===== src/rtl/i2c_mailbox_pkg.sv =====
// Shared register map, bit positions and helpers for the I2C mailbox register bank.
package i2c_mailbox_pkg;

   typedef logic [7:0] byte_t;

   localparam byte_t ADDR_ID        = 8'h00;
   localparam byte_t ADDR_STATUS    = 8'h01;
   localparam byte_t ADDR_CTRL      = 8'h02;
   localparam byte_t ADDR_H2L_DATA  = 8'h03;
   localparam byte_t ADDR_L2H_DATA  = 8'h04;
   localparam byte_t ADDR_H2L_LEVEL = 8'h05;
   localparam byte_t ADDR_L2H_LEVEL = 8'h06;
   localparam byte_t ADDR_ERR       = 8'h07;

   localparam int CTRL_H2L_FLUSH = 0;
   localparam int CTRL_L2H_FLUSH = 1;
   localparam int CTRL_IRQ_H2L   = 2;
   localparam int CTRL_IRQ_L2H   = 3;
   localparam int CTRL_IRQ_ERR   = 4;

   localparam int STAT_H2L_EMPTY = 0;
   localparam int STAT_H2L_FULL  = 1;
   localparam int STAT_L2H_EMPTY = 2;
   localparam int STAT_L2H_FULL  = 3;

   localparam int ERR_H2L_OVF = 0;
   localparam int ERR_L2H_UDF = 1;

   // A 256-deep FIFO holds 256 entries, one more than a byte can show.
   function automatic byte_t sat_level(input logic [8:0] count);
      return (count > 9'd255) ? 8'hFF : count[7:0];
   endfunction

endpackage


===== src/rtl/mailbox_fifo.sv =====
// Circular-buffer byte FIFO with flush; push is refused when full, pop when empty.
module mailbox_fifo
   import i2c_mailbox_pkg::*;
#(
   parameter int DEPTH = 16
) (
   input  logic                     clk,
   input  logic                     reset,
   input  logic                     push,
   input  logic                     pop,
   input  logic                     flush,
   input  byte_t                    wdata,
   output byte_t                    rdata,
   output logic                     empty,
   output logic                     full,
   output logic [$clog2(DEPTH):0]   level
);

   localparam int AW = $clog2(DEPTH);

   logic [AW-1:0] wr_ptr;
   logic [AW-1:0] rd_ptr;
   logic [AW:0]   count;
   byte_t         mem [DEPTH];
   logic          do_push;
   logic          do_pop;

   assign empty   = (count == '0);
   assign full    = (count == (AW+1)'(DEPTH));
   assign do_push = push & ~full;
   assign do_pop  = pop & ~empty;
   assign rdata   = mem[rd_ptr];
   assign level   = count;

   // Flush behaves like reset on the pointers and takes priority over traffic.
   always_ff @(posedge clk) begin
      if (reset || flush) begin
         wr_ptr <= '0;
         rd_ptr <= '0;
         count  <= '0;
      end else begin
         if (do_push) wr_ptr <= wr_ptr + AW'(1);
         if (do_pop)  rd_ptr <= rd_ptr + AW'(1);
         case ({do_push, do_pop})
            2'b10:   count <= count + (AW+1)'(1);
            2'b01:   count <= count - (AW+1)'(1);
            default: count <= count;
         endcase
      end
   end

   always_ff @(posedge clk) begin
      if (do_push && !flush && !reset) mem[wr_ptr] <= wdata;
   end

endmodule


===== src/rtl/i2c_mailbox_regs.sv =====
// Register bank with H2L/L2H mailbox FIFOs behind the I2C slave byte bus.
// Optional MAILBOX_IRQ_EN adds a registered level interrupt driven from CTRL[4:2].
module i2c_mailbox_regs
   import i2c_mailbox_pkg::*;
#(
   parameter int    DEPTH    = 16,
   parameter byte_t ID_VALUE = 8'hA5
) (
   input  logic  i_clk,
   input  logic  i_reset,
   input  logic  i_bus_cs,
   input  logic  i_bus_wr,
   input  byte_t i_bus_addr,
   input  byte_t i_bus_mosi,
   output byte_t o_bus_miso,
   output logic  o_h2l_valid,
   output byte_t o_h2l_data,
   input  logic  i_h2l_ready,
   input  logic  i_l2h_valid,
   input  byte_t i_l2h_data,
   output logic  o_l2h_ready,
   output byte_t o_ctrl,
   output logic  o_irq
);

   localparam int LW = $clog2(DEPTH) + 1;

   logic          bus_wr;
   logic          bus_rd;
   logic          h2l_empty, h2l_full, l2h_empty, l2h_full;
   logic [LW-1:0] h2l_count, l2h_count;
   byte_t         l2h_head;
   logic          h2l_push, h2l_pop, h2l_flush;
   logic          l2h_push, l2h_pop, l2h_flush;
   byte_t         ctrl_q;
   logic [1:0]    err_q;
   logic [1:0]    err_set;
   logic [1:0]    err_clr;

   assign bus_wr = i_bus_cs & i_bus_wr;
   assign bus_rd = i_bus_cs & ~i_bus_wr;

   assign h2l_push  = bus_wr && (i_bus_addr == ADDR_H2L_DATA);
   assign h2l_pop   = o_h2l_valid & i_h2l_ready;
   assign h2l_flush = bus_wr && (i_bus_addr == ADDR_CTRL) && i_bus_mosi[CTRL_H2L_FLUSH];
   assign l2h_push  = i_l2h_valid & o_l2h_ready;
   assign l2h_pop   = bus_rd && (i_bus_addr == ADDR_L2H_DATA);
   assign l2h_flush = bus_wr && (i_bus_addr == ADDR_CTRL) && i_bus_mosi[CTRL_L2H_FLUSH];

   mailbox_fifo #(.DEPTH(DEPTH)) u_h2l (
      .clk   (i_clk),
      .reset (i_reset),
      .push  (h2l_push),
      .pop   (h2l_pop),
      .flush (h2l_flush),
      .wdata (i_bus_mosi),
      .rdata (o_h2l_data),
      .empty (h2l_empty),
      .full  (h2l_full),
      .level (h2l_count)
   );

   mailbox_fifo #(.DEPTH(DEPTH)) u_l2h (
      .clk   (i_clk),
      .reset (i_reset),
      .push  (l2h_push),
      .pop   (l2h_pop),
      .flush (l2h_flush),
      .wdata (i_l2h_data),
      .rdata (l2h_head),
      .empty (l2h_empty),
      .full  (l2h_full),
      .level (l2h_count)
   );

   assign o_h2l_valid = ~h2l_empty;
   assign o_l2h_ready = ~l2h_full;
   assign o_ctrl      = ctrl_q;

   // Error events win over a W1C clear landing in the same cycle.
   always_comb begin
      err_set = 2'b00;
      err_clr = 2'b00;
      err_set[ERR_H2L_OVF] = h2l_push & h2l_full;
      err_set[ERR_L2H_UDF] = l2h_pop & l2h_empty;
      if (bus_wr && (i_bus_addr == ADDR_ERR)) err_clr = i_bus_mosi[1:0];
   end

   always_ff @(posedge i_clk) begin
      if (i_reset) begin
         ctrl_q <= '0;
         err_q  <= '0;
      end else begin
         if (bus_wr && (i_bus_addr == ADDR_CTRL)) ctrl_q <= {i_bus_mosi[7:2], 2'b00};
         err_q <= (err_q & ~err_clr) | err_set;
      end
   end

   always_comb begin
      o_bus_miso = 8'h00;
      case (i_bus_addr)
         ADDR_ID:        o_bus_miso = ID_VALUE;
         ADDR_STATUS:    o_bus_miso = {4'b0000, l2h_full, l2h_empty, h2l_full, h2l_empty};
         ADDR_CTRL:      o_bus_miso = ctrl_q;
         ADDR_L2H_DATA:  o_bus_miso = l2h_empty ? 8'h00 : l2h_head;
         ADDR_H2L_LEVEL: o_bus_miso = sat_level(9'(h2l_count));
         ADDR_L2H_LEVEL: o_bus_miso = sat_level(9'(l2h_count));
         ADDR_ERR:       o_bus_miso = {6'b000000, err_q};
         default:        o_bus_miso = 8'h00;
      endcase
   end

`ifdef MAILBOX_IRQ_EN
   logic irq_q;

   always_ff @(posedge i_clk) begin
      if (i_reset) begin
         irq_q <= 1'b0;
      end else begin
         irq_q <= (ctrl_q[CTRL_IRQ_H2L] & ~h2l_empty)
                | (ctrl_q[CTRL_IRQ_L2H] & l2h_empty)
                | (ctrl_q[CTRL_IRQ_ERR] & (|err_q));
      end
   end

   assign o_irq = irq_q;
`else
   assign o_irq = 1'b0;
`endif

endmodule

===== config.mk =====
export PLATFORM = asap7
export DESIGN_NAME = i2c_mailbox_regs
export DESIGN_NICKNAME = d
export VERILOG_FILES = /design/src/rtl/i2c_mailbox_pkg.sv /design/src/rtl/mailbox_fifo.sv /design/src/rtl/i2c_mailbox_regs.sv
export SDC_FILE = /design/constraint.sdc
export NUM_CORES = 1
export LEC_CHECK = 0
export ABC_CLOCK_PERIOD_IN_PS = 1130
export BUFFER_PORTS_ARGS = -buffer_cell BUFx2_ASAP7_75t_R
export CAP_MARGIN = 5
export CORE_ASPECT_RATIO = 1.75
export CORE_MARGIN = 2
export CORE_UTILIZATION = 60
export CORNER = TC
export DETAILED_ROUTE_END_ITERATION = 10
export MAX_ROUTING_LAYER = M5
export PLACE_DENSITY = 0.81
export SKIP_CTS_REPAIR_TIMING = 1
export SLEW_MARGIN = 20
export SYNTH_ARGS = -nofsm -noshare
export SYNTH_HDL_FRONTEND = slang
export SYNTH_SLANG_ARGS = --single-unit
export TNS_END_PERCENT = 100

===== constraint.sdc =====
# times in ps, capacitances in fF
create_clock -name i_clk -period 1130 [get_ports i_clk]
set_clock_uncertainty 20 [all_clocks]
set_input_delay 0 -clock i_clk [delete_from_list [all_inputs] [get_ports i_clk]]
set_output_delay 0 -clock i_clk [all_outputs]
set_load 0.5 [all_outputs]

Yosys cells after proc, flatten, opt, wreduce, memory -nomap -nowiden
Memory sizes are Yosys's and may differ from the RTL's. A register that Yosys moved wholly into a read port is not among the register bits.
Cells that the tools add are included.
{"block": "totals", "mem_bits_rw": 256, "mem_count": 2, "reg_bits": 34, "output_inout_bits": 27, "mem_bits_ro": 0, "latch_bits": 0}
{"memory": "u_h2l.mem", "words": 16, "word_bits": 8, "rd": 1, "rd_clocked_by_memory_dff": 1, "write_ports": 1, "line": "mailbox_fifo.sv:24", "source": "byte_t mem [DEPTH];"}
{"memory": "u_l2h.mem", "words": 16, "word_bits": 8, "rd": 1, "rd_clocked_by_memory_dff": 1, "write_ports": 1, "line": "mailbox_fifo.sv:24"}
{"block": "op_classes", "n_bitwise": 18, "div": 0, "eq_ne": 13, "shift": 0, "muxes": 13, "addsub": 8, "mul": 0, "n_reduce_logical": 20, "order_cmp": 0}
{"cell": "$pmux W8 S7", "n": 1}
{"cell": "$eq A8 B3 Y1 const B", "n": 4}
{"cell": "$pmux W5 S2", "n": 2}
{"cell": "$add A4 B1 Y4 const B", "n": 4}
{"cell": "$eq A8 B2 Y1 const B", "n": 2}
{"cell": "$mux W4", "n": 4}
{"cell": "$add A5 B1 Y5 const B", "n": 2}
{"cell": "$and A1 B1 Y1", "n": 10}
{"cell": "$eq A5 B5 Y1 const B", "n": 2}
{"cell": "$logic_and A1 B1 Y1", "n": 10}
{"cell": "$logic_not A5 Y1", "n": 2}
{"cell": "$sub A5 B1 Y5 const B", "n": 2}
{"cell": "$eq A8 B1 Y1 const B", "n": 1}
{"cell": "$logic_not A8 Y1", "n": 1}
{"cell": "$mux W8", "n": 1}
{"cell": "$not A1 Y1", "n": 5}
{"cell": "$eq A2 B1 Y1 const B", "n": 2}
{"cell": "$eq A2 B2 Y1 const B", "n": 2}
{"cell": "$mux W1", "n": 4}
{"cell": "$reduce_bool A2 Y1", "n": 2}
{"cell": "$logic_not A1 Y1", "n": 3}
{"cell": "$and A2 B2 Y2", "n": 1}
{"cell": "$logic_or A1 B1 Y1", "n": 2}
{"cell": "$mux W2", "n": 1}
{"cell": "other kinds (2)", "n": 2}

Logic depth before layout (Yosys ltp)
Gate-level depths: netlist of the first run.
{"block": "logic_depth", "ltp_word": 8, "ltp_mapped": 14, "ltp_nobuf": 12}

Cells and area by module
From an unflattened synthesis of the first run, not the netlist that was laid out.
{"block": "unflattened", "cells_unflattened": 1714, "area_unflattened_um2": 216.367}
{"mod": "mailbox_fifo (u_l2h)", "seq_area_each_um2": 42.282, "instances": 1, "cells_each": 808, "area_each_um2": 103.343}
{"mod": "mailbox_fifo (u_h2l)", "seq_area_each_um2": 42.282, "instances": 1, "cells_each": 809, "area_each_um2": 102.279}
{"mod": "i2c_mailbox_regs", "seq_area_each_um2": 2.333, "instances": 1, "cells_each": 97, "area_each_um2": 10.745}

Worst setup path after synthesis of the first run
No wires, ideal clock.
{"block": "synth_path", "path_type": "flip-flop to flip-flop", "start": "register u_h2l.count[2], in the netlist u_h2l.level[2]", "end": "register u_h2l.count[4], in the netlist u_h2l.level[4]", "arrival_time_ps": 408.8, "path_stages_with_launch": 14, "setup_slack_ps": 683.9, "period_less_slack_ps": 446.1, "path_buffers": 2, "t_required_ps": 1092.7, "setup_time_ps": 17.3, "cell_sequence": "DFFHQNx1 INVx1 OR5x1 BUFx2 NAND3x2 BUFx3 AND2x2 FAx1 OR4x1 INVx1 AND4x1 AO21x1 XNOR2x2 AND2x2"}
{"block": "synth_between", "elab_chain_cells": 6}
{"element": "start, declared", "line": "mailbox_fifo.sv:23", "source": "logic [AW:0] count;"}
{"element": "start signal, assigned", "line": "mailbox_fifo.sv:45", "source": "2'b10: count <= count + (AW+1)'(1);"}
{"element": "start signal, assigned", "line": "mailbox_fifo.sv:46", "source": "2'b01: count <= count - (AW+1)'(1);"}
{"element": "start signal, assigned", "line": "mailbox_fifo.sv:47", "source": "default: count <= count;"}
{"element": "$logic_not A5 Y1", "line": "mailbox_fifo.sv:28", "source": "assign empty = (count == '0);"}
{"element": "$not A1 Y1", "line": "mailbox_fifo.sv:31, i2c_mailbox_regs.sv:76"}
{"element": "$and A1 B1 Y1", "line": "i2c_mailbox_regs.sv:44", "source": "assign h2l_pop = o_h2l_valid & i_h2l_ready;"}
{"element": "$and A1 B1 Y1", "line": "mailbox_fifo.sv:31", "source": "assign do_pop = pop & ~empty;"}
{"element": "$eq A2 B1 Y1 or $eq A2 B2 Y1 (tied branches)", "line": "mailbox_fifo.sv:44", "source": "case ({do_push, do_pop})"}
{"element": "$pmux W5 S2 or $reduce_bool A2 Y1 (tied branches)"}
Several ways; a longest one is shown, not always the timed one.
A chain may end at the register's enable or synchronous reset.

==> results.cfg, run 1 <==
[setup_path]
cp-start-kind = flip-flop
cp.buffers_inverters = 3
cpMaxStageDelayCell = INVx2
crit_family = buffers and inverters
slowest_delay_ps = 112
crit_path_max_fanout = 54
end_kind = output port
path_class = reg -> out
worst_ep_arrival_time_ps = 570
crit_chain = BUFx3 > INVx2 > AND2x2 > OA211x2 > OR4x1 > AO221x1 > AO21x1 > BUFx2
worstPathRequired_ps = 1110

[placed_design]
io_buffers = 53
dp_cells = 1773
place_congestion = 0.675
postPlaceCellArea_um2 = 209
hpwl_um = 2950
place_ws_ps = 647

[power_and_ir_drop]
power_density_nw_per_um2 = 3330
swShare_pct = 27.0
p_switching_uw = 202
leakagePower_nw = 218
irDropWorstVdd_uv = 1730
p_int_uw = 546
clock_power_share_pct = 30.7
p_seq_share_pct = 49.4
p_comb_share_pct = 19.9
finalPower_uw = 748

[timing]
fmax_mhz = 1690
fin_tns_setup_ps = 0
slew_headroom_pct = 34.1
period_minus_slack_ps = 590
final-hold-violation-count = 1
finalSetupViolations = 0
tightest_slew_ps = 211
drv_slew = 0
setup_ws_ps = 540
period_share_pct = 52.3
rsz0062_at_grt = no
whs_ps = -0.494

[run]
cap_violations = 0

[cells_and_area]
syn_to_final_growth_pct = 4.57
drive_gt1_share_pct = 32.5
antennaDiodeCount = 0
fin_util_pct = 63.6
design_area_um2 = 224
finalNetCount = 1751
final_cell_count_no_fill = 1911

[floorplan]
core_um2 = 353
die_height_um = 29.0
fp.dieW_um = 18.3
design.die.area_um2 = 531
start_util_pct = 60.8
ios = 57
num_rows = 92

[routing]
route.m3.wl_um = 2430
first_pass_iters = 4
drtAntennaViolNets = 0
first_iter_violations = 360
wl_m4_um = 311
m2_length_um = 1410
drc = 0
num_vias = 14100
via_per_inst = 7.37
routedWlPerCell_um = 2.26
routed_wl_um = 4310

[clock_network]
clock_sinks = 298
cts_buffers = 16
cts_root_buffer = BUFx8
clockBufferDepth = 3
clk_latency_ps = 88
h-tree-depth = 1
tritoncts = built
clkSlewWorstSetupHoldPaths_ps = 27

[global_route]
grt_pass1_vias = 12200
grt_pass1_wl_um = 6410
grt_max_degree = 55
grtUsageTotal_pct = 11.9
grt_overflow = 0

[logic_synthesis]
ys_async_sr_fraction_pct = 0
synthFlopType = DFFHQNx1
syn_avg_cell_area_um2 = 0.129
syn_inst = 1669
yosysSeqAreaShare_pct = 40.5
yosysWarnings = 1
ys_ff_latch = 298
synth_area_um2 = 215
synthDistinctLibCells = 38

[status]
violations = hold timing
status = complete, but fails checks

[hold_path]
hp-class = in -> reg
[sequential cells by signal, summed over array words and instances (netlist names), named ones only]
| name | flops |
|---|---|
| u_l2h.rd_ptr | 4 |
| u_l2h.wr_ptr | 4 |
| u_h2l.rd_ptr | 4 |
| u_l2h.level | 5 |
| u_h2l.level | 5 |
| u_h2l.wr_ptr | 4 |
| u_h2l.mem | 128 |
| o_ctrl | 6 |
| u_l2h.mem | 128 |
| err_q | 2 |
[cells in the mapped netlist, types with 21 or more instances]
cell type | n | area share [%]
AND2x2 | 32 | 1.3
AND3x1 | 33 | 1.3
AO21x1 | 153 | 6.2
AO21x2 | 22 | 1.0
BUFx2 | 76 | 2.6
BUFx6f | 31 | 2.1
DFFHQNx1 | 298 | 41
INVx1 | 151 | 3.1
NAND2x1 | 269 | 11
NOR2x1 | 144 | 5.9
OA211x2 | 118 | 6.4
OA21x2 | 137 | 6.5
OR3x1 | 34 | 1.4
OR4x1 | 21 | 1.0
[power groups by stage]
stage                     logic [mW]  clock network, mW  registers (mW)
after floorplan                0.136                  0           0.369
after global placement         0.139                  0           0.380
after detailed placement       0.141                  0           0.381
after CTS                      0.141              0.230           0.370
after global routing           0.155              0.239           0.371
final                          0.149              0.230           0.369
[routing by layer]
metal | share of wire, % | GRT usage, %
M2 | 33 | 17.4
M3 | 56 | 22.4
M4 | 7.2 | 1.46
M5 | 3.8 | 2.48
M6 | 0 | -
M7 | 0 | -
[layout by cell type, fill, tap and decap left out, types with 14 or more instances in the layout]
master / instances
OA21x2: 137
OAI21x1: 14
OR2x2: 20
AND3x1: 33
AND2x2: 32
NOR2x1: 144
BUFx2: 163
INVx1: 150
AO21x1: 153
BUFx16f: 14
OR3x1: 34
OR4x1: 21
AO21x2: 22
DFFHQNx1: 295
OA211x2: 118
NAND2x1: 269
[layout make-up]
class / count / area (um^2)
well taps: 184 / 5.37
repair buffers: 167 / 12.4
clock buffers: 25 / 6.44
multi-input cells: 1080 / 106
fillers: 1784 / 128
tie cells: 3 / 0.131
clock inverters: 3 / 0.496
inverters: 151 / 6.62
flip-flops and latches: 298 / 87.0
[worst register-to-register path, delay by kind of cell, from the launching register on]
kind,cells,stage delay (ps)
XOR/XNOR,1,35
adder cells (fa/ha/maj),1,27
flip-flops,1,70
AND/OR/NAND/NOR,6,278
AO/OA/AOI/OAI,1,19
buffers and inverters,2,38
[kinds of logic (layout without fill, tap and decap cells)]
group	Yosys count	count (layout)	synth area share (%)
and+or+nand+nor	592	592	25.3
AOI/OAI and AO/OA	470	470	22.7
DFF	298	298	40.5
buffers and inverters	290	346	10.1
xor gates and xnor gates	14	14	1.05
adders and majority gates	4	4	0.381
other	1	3	0.0204
[worst paths after layout]
check                                             startpoint                          end  slack [ps]  cells past startpoint
worst max-delay path                               flip-flop                o_bus_miso[2]         540                      8
worst min register to register  u_l2h.rd_ptr[2]$_SDFFE_PP0P_                    flip-flop          39                      2
worst min-delay path                             i_h2l_ready  u_h2l.level[3]$_SDFFE_PP0P_        -0.5                      8
worst max register to register   u_h2l.level[2]$_SDFFE_PP0P_  u_h2l.level[4]$_SDFFE_PP0P_         642                     11
No activity file was read; power rests on OpenSTA's default activity.
==> inputs of run 2 (changes only) <==
- ABC_CLOCK_PERIOD_IN_PS: 1130 -> 603
- clock period: 1130 -> 603 ps (I/O delays scaled with it)
==> run 2 against run 1 <==
Net effect:
- the run now ends clean
- combinational power rose by 94%
- final area barely moved
- first-iteration DRC count fell by 14%
- hold slack improved by 3.2 ps
- power rose by 87%
- clock power rose by 83%
- critical path depth fell by 1
- sequential power rose by 86%
- wire length fell by 3.5%
- setup slack got worse by 480 ps
- die area did not move
==> results.cfg, run 2 (synthesis gave the netlist of run 1 again) <==
[status]
status = complete, no violations

[routing]
num_vias = 14000
routed_wl_um = 4160
m2_length_um = 1370
drtAntennaViolNets = 0
drc = 0
routedWlPerCell_um = 2.17
route.m3.wl_um = 2370
topRoutingLayerUsed = M5
first_pass_iters = 4
first_iter_violations = 309
via_per_inst = 7.34
wl_m4_um = 279

[global_route]
grt_max_degree = 50
grtUsageTotal_pct = 11.6
grt_overflow = 0
grt_pass1_vias = 12400
grt_pass1_wl_um = 6270

[floorplan]
num_rows = 92
start_util_pct = 60.8
ios = 57
fp.dieW_um = 18.3
die_height_um = 29.0
core_um2 = 353
design.die.area_um2 = 531

[power_and_ir_drop]
clock_power_share_pct = 30.2
p_int_mw = 1.02
finalPower_mw = 1.40
leakagePower_nw = 218
p_switching_uw = 378
p_seq_share_pct = 49.2
swShare_pct = 27.0
irDropWorstVdd_uv = 2600
p_comb_share_pct = 20.7
power_density_nw_per_um2 = 6240

[timing]
final-hold-violation-count = 0
slew_headroom_pct = 33.5
period_share_pct = 89.9
fmax_mhz = 1840
tightest_slew_ps = 213
drv_slew = 0
rsz0062_at_grt = no
period_minus_slack_ps = 542
finalSetupViolations = 0
fin_tns_setup_ps = 0

[clock_network]
clock_sinks = 298
clockBufferDepth = 3
h-tree-depth = 1
clkSlewWorstSetupHoldPaths_ps = 19
cts_buffers = 16
cts_root_buffer = BUFx8
tritoncts = built
clk_latency_ps = 86

[setup_path]
path_class = reg -> out
end_kind = output port
worstPathRequired_ps = 583
cp-start-kind = flip-flop
worst_ep_arrival_time_ps = 522
crit_path_max_fanout = 37

[placed_design]
io_buffers = 53
hpwl_um = 2860
place_congestion = 0.619
postPlaceCellArea_um2 = 209

[cells_and_area]
final_cell_mix = DFFHQNx1, NAND2x1, BUFx2
drive_gt1_share_pct = 32.6
finalNetCount = 1753
design_area_um2 = 224
antennaDiodeCount = 0
syn_to_final_growth_pct = 4.62
layout_commonest_cell = DFFHQNx1
fillers = 1751

[hold_path]
hp-class = in -> reg

[run]
cap_violations = 0
## run 2: layout make-up
type,count,area [um^2],share of cell area [%]
Clock buffer,26,6.39,2.85
Clock inverter,2,0.437,0.195
Inverter,151,6.62,2.95
Multi-Input combinational cell,1080,106,47.2
Sequential cell,298,87.0,38.7
Tap cell,184,5.37,2.39
Tie cell,3,0.131,0.0585
Timing Repair Buffer,169,12.6,5.62
## run 2: final timing paths
path	startpoint	to	slack (ps)	cells after the start
max	flip-flop	o_bus_miso[1]	61	7
min	i_h2l_ready	u_h2l.level[3]$_SDFFE_PP0P_	3	8
max reg2reg	u_h2l.level[3]$_SDFFE_PP0P_	u_h2l.level[4]$_SDFFE_PP0P_	114	11
min reg2reg	u_h2l.mem[10][1]$_DFFE_PP_	u_h2l.mem[10][1]$_DFFE_PP_	46	2
## run 2: power groups by stage
stage,Sequential [mW],Combinational [mW],Clock (mW)
global route,0.689,0.301,0.439
CTS,0.689,0.276,0.424
floorplan,0.692,0.255,0
global placement,0.708,0.272,0
finish,0.688,0.289,0.422
detailed placement,0.709,0.275,0
## run 2: metal layers
| layer | global-route usage, % | vias up |
|---|---|---|
| M1 | - | 5637 |
| M2 | 17.3 | 7706 |
| M5 | 2.11 | 0 |
| M6 | - | 0 |
| M4 | 1.20 | 84 |
| M3 | 21.8 | 620 |
| M7 | - | - |
## run 2: critical path: stages (launching register included)
cell	delay (ps)
DFFHQNx2	100
INVx2	88
OA211x2	85
OR3x1	34
OA21x2	20
AND3x1	23
OR3x1	32
BUFx2	20
## run 2: stage by stage
stage                     util (%)  setup slack, ps  std cells  hold slack, ps
after global routing          63.6             50.8       1913            1.50
after global placement        59.4              132       1775          -0.583
after detailed placement      59.4              118       1775          -0.674
after CTS                     61.3             68.5       1803           -94.4
after floorplan                  -              157       1671           -25.3
final                         63.6             60.7       1913            2.69
==> inputs of run 3 (changes only) <==
- BUFFER_PORTS_ARGS: -buffer_cell BUFx2_ASAP7_75t_R -> default
- CELL_PAD_IN_SITES_DETAIL_PLACEMENT: default -> 2
- CELL_PAD_IN_SITES_GLOBAL_PLACEMENT: default -> 2
- CORE_UTILIZATION: 60 -> 44
- CTS_BUF_LIST: default -> BUFx8_ASAP7_75t_R
- DONT_BUFFER_PORTS: default -> 1
- PLACE_DENSITY: 0.81 -> 0.85
==> run 3 against run 2 <==
Net effect:
- hold slack worse by 2.6 ps
- first-iteration DRC count is 7.8% higher
- maximum frequency is 1.3% higher
- sequential cell count stayed put
- largest power group unchanged
- largest cell class unchanged
- global-route usage is 0.19 points lower
- die area is 29% higher
- clock power is 10% higher
- register-to-register slack worse by 3 ps
==> results.cfg, run 3 (synthesis gave the netlist of run 1 again) <==
[setup_path]
reg2reg_to = u_h2l.level[4]$_SDFFE_PP0P_
crit_path_max_fanout = 25
end_kind = output port
worstPathRequired_ps = 583
rr_worst_depth = 11
worst_ep_arrival_time_ps = 515
cp-start-kind = flip-flop
cpMaxStageDelayCell = INVx1
slowest_delay_ps = 115
crit_chain = INVx1 > AND2x2 > OA211x2 > OR4x1 > AND3x1 > OR3x1
r2r_start = u_h2l.level[2]$_SDFFE_PP0P_
rrSetupSlack_ps = 111
path_class = reg -> out

[routing]
first_pass_iters = 4
drtAntennaViolNets = 0
via_per_inst = 7.50
route.m3.wl_um = 3370
drc = 0
num_vias = 14700
m2_length_um = 1910
wl_m4_um = 330
first_iter_violations = 333
routed_wl_um = 5820
routedWlPerCell_um = 2.96

[timing]
slew_headroom_pct = 26.7
final-hold-violation-count = 0
period_share_pct = 88.8
period_minus_slack_ps = 535
fmax_mhz = 1870
finalSetupViolations = 0
drv_slew = 0
tightest_slew_ps = 235
fin_tns_setup_ps = 0
rsz0062_at_grt = no

[global_route]
grtUsageTotal_pct = 11.4
grt_max_degree = 54
grt_overflow = 0
grt_pass1_wl_um = 7660
grt_pass1_vias = 13600

[placed_design]
hpwl_um = 3720
place_congestion = 0.610
io_buffers = 0

[hold_path]
hp-class = in -> reg
whs_path_depth = 7
min-delay-start = i_bus_addr[0]
hold_end = err_q[0]$_SDFF_PP0_

[power_and_ir_drop]
power_density_nw_per_um2 = 6450
irDropWorstVdd_uv = 3250
leakagePower_nw = 218

[clock_network]
clock_sinks = 298
clockBufferDepth = 3
clk_latency_ps = 86
clkSlewWorstSetupHoldPaths_ps = 16
tritoncts = built
cts_root_buffer = BUFx8
cts_buffers = 35
h-tree-depth = 2

[cells_and_area]
final_cell_mix = DFFHQNx1, NAND2x1, INVx1
layout_commonest_cell = DFFHQNx1
finalNetCount = 1758
drive_gt1_share_pct = 32.8
syn_to_final_growth_pct = 5.30
fin_util_pct = 47.0
antennaDiodeCount = 0

[floorplan]
ios = 57
design.die.area_um2 = 687
core_um2 = 480
die_height_um = 33.2
start_util_pct = 44.6
fp.dieW_um = 20.7
num_rows = 107

[run]
cap_violations = 0

[status]
status = complete, no violations
[run 3: worst max-delay path: cells and delay by family, from the launching register on]
family          cells  cell delay, ps
flops               1             109
compound gates      1              40
buf+inv             1             115
simple gates        4             162
[run 3: how the worst max path moves through the flow]
stage	startpoint	to	slack, ps	cells after the start
after CTS	flip-flop	o_bus_miso[1]	76	6
after global placement	u_h2l.level[2]$_SDFFE_PP0P_	u_h2l.level[4]$_SDFFE_PP0P_	125	11
after global routing	flip-flop	o_bus_miso[1]	61	6
final	flip-flop	o_bus_miso[1]	68	6
after floorplan	u_h2l.level[2]$_SDFFE_PP0P_	u_h2l.level[4]$_SDFFE_PP0P_	157	13
after detailed placement	u_h2l.level[2]$_SDFFE_PP0P_	u_h2l.level[4]$_SDFFE_PP0P_	119	11
[run 3: layer usage]
| metal | share of wire (%) | GRT usage [%] |
|---|---|---|
| M3 | 58 | 22.1 |
| M7 | 0 | - |
| M6 | 0 | - |
| M4 | 5.7 | 2.52 |
| M5 | 3.7 | 1.88 |
| M2 | 33 | 15.1 |
[run 3: metrics by stage]
step	cell area [um^2]	std cells	setup WS (ps)	hold WS, ps	power (mW)
after global routing	226	1963	60.8	-0.407	1.49
after floorplan	215	1671	157	-25.3	0.948
after detailed placement	207	1754	119	-23.5	0.976
after CTS	215	1816	75.6	-115	1.42
after global placement	206	1752	125	-23.7	0.969
final	226	1963	67.5	0.0774	1.46
[run 3: cell type report]
cell class                 count  area, um^2
multi-input combinational   1080         106
clock inverter                20        1.08
inverter                     151        6.62
tie                            3       0.131
sequential                   298        87.0
fill                        3054         255
tap                          214        6.24
clock buffer                  42        7.35
timing repair buffer         155        11.6
[run 3: power by group]
part / internal (mW) / total (mW) / leakage, nW / switching (mW)
Clock: 0.243 / 0.465 / 10.9 / 0.222
Combinational: 0.151 / 0.295 / 143 / 0.144
Sequential: 0.648 / 0.697 / 64.4 / 0.0495
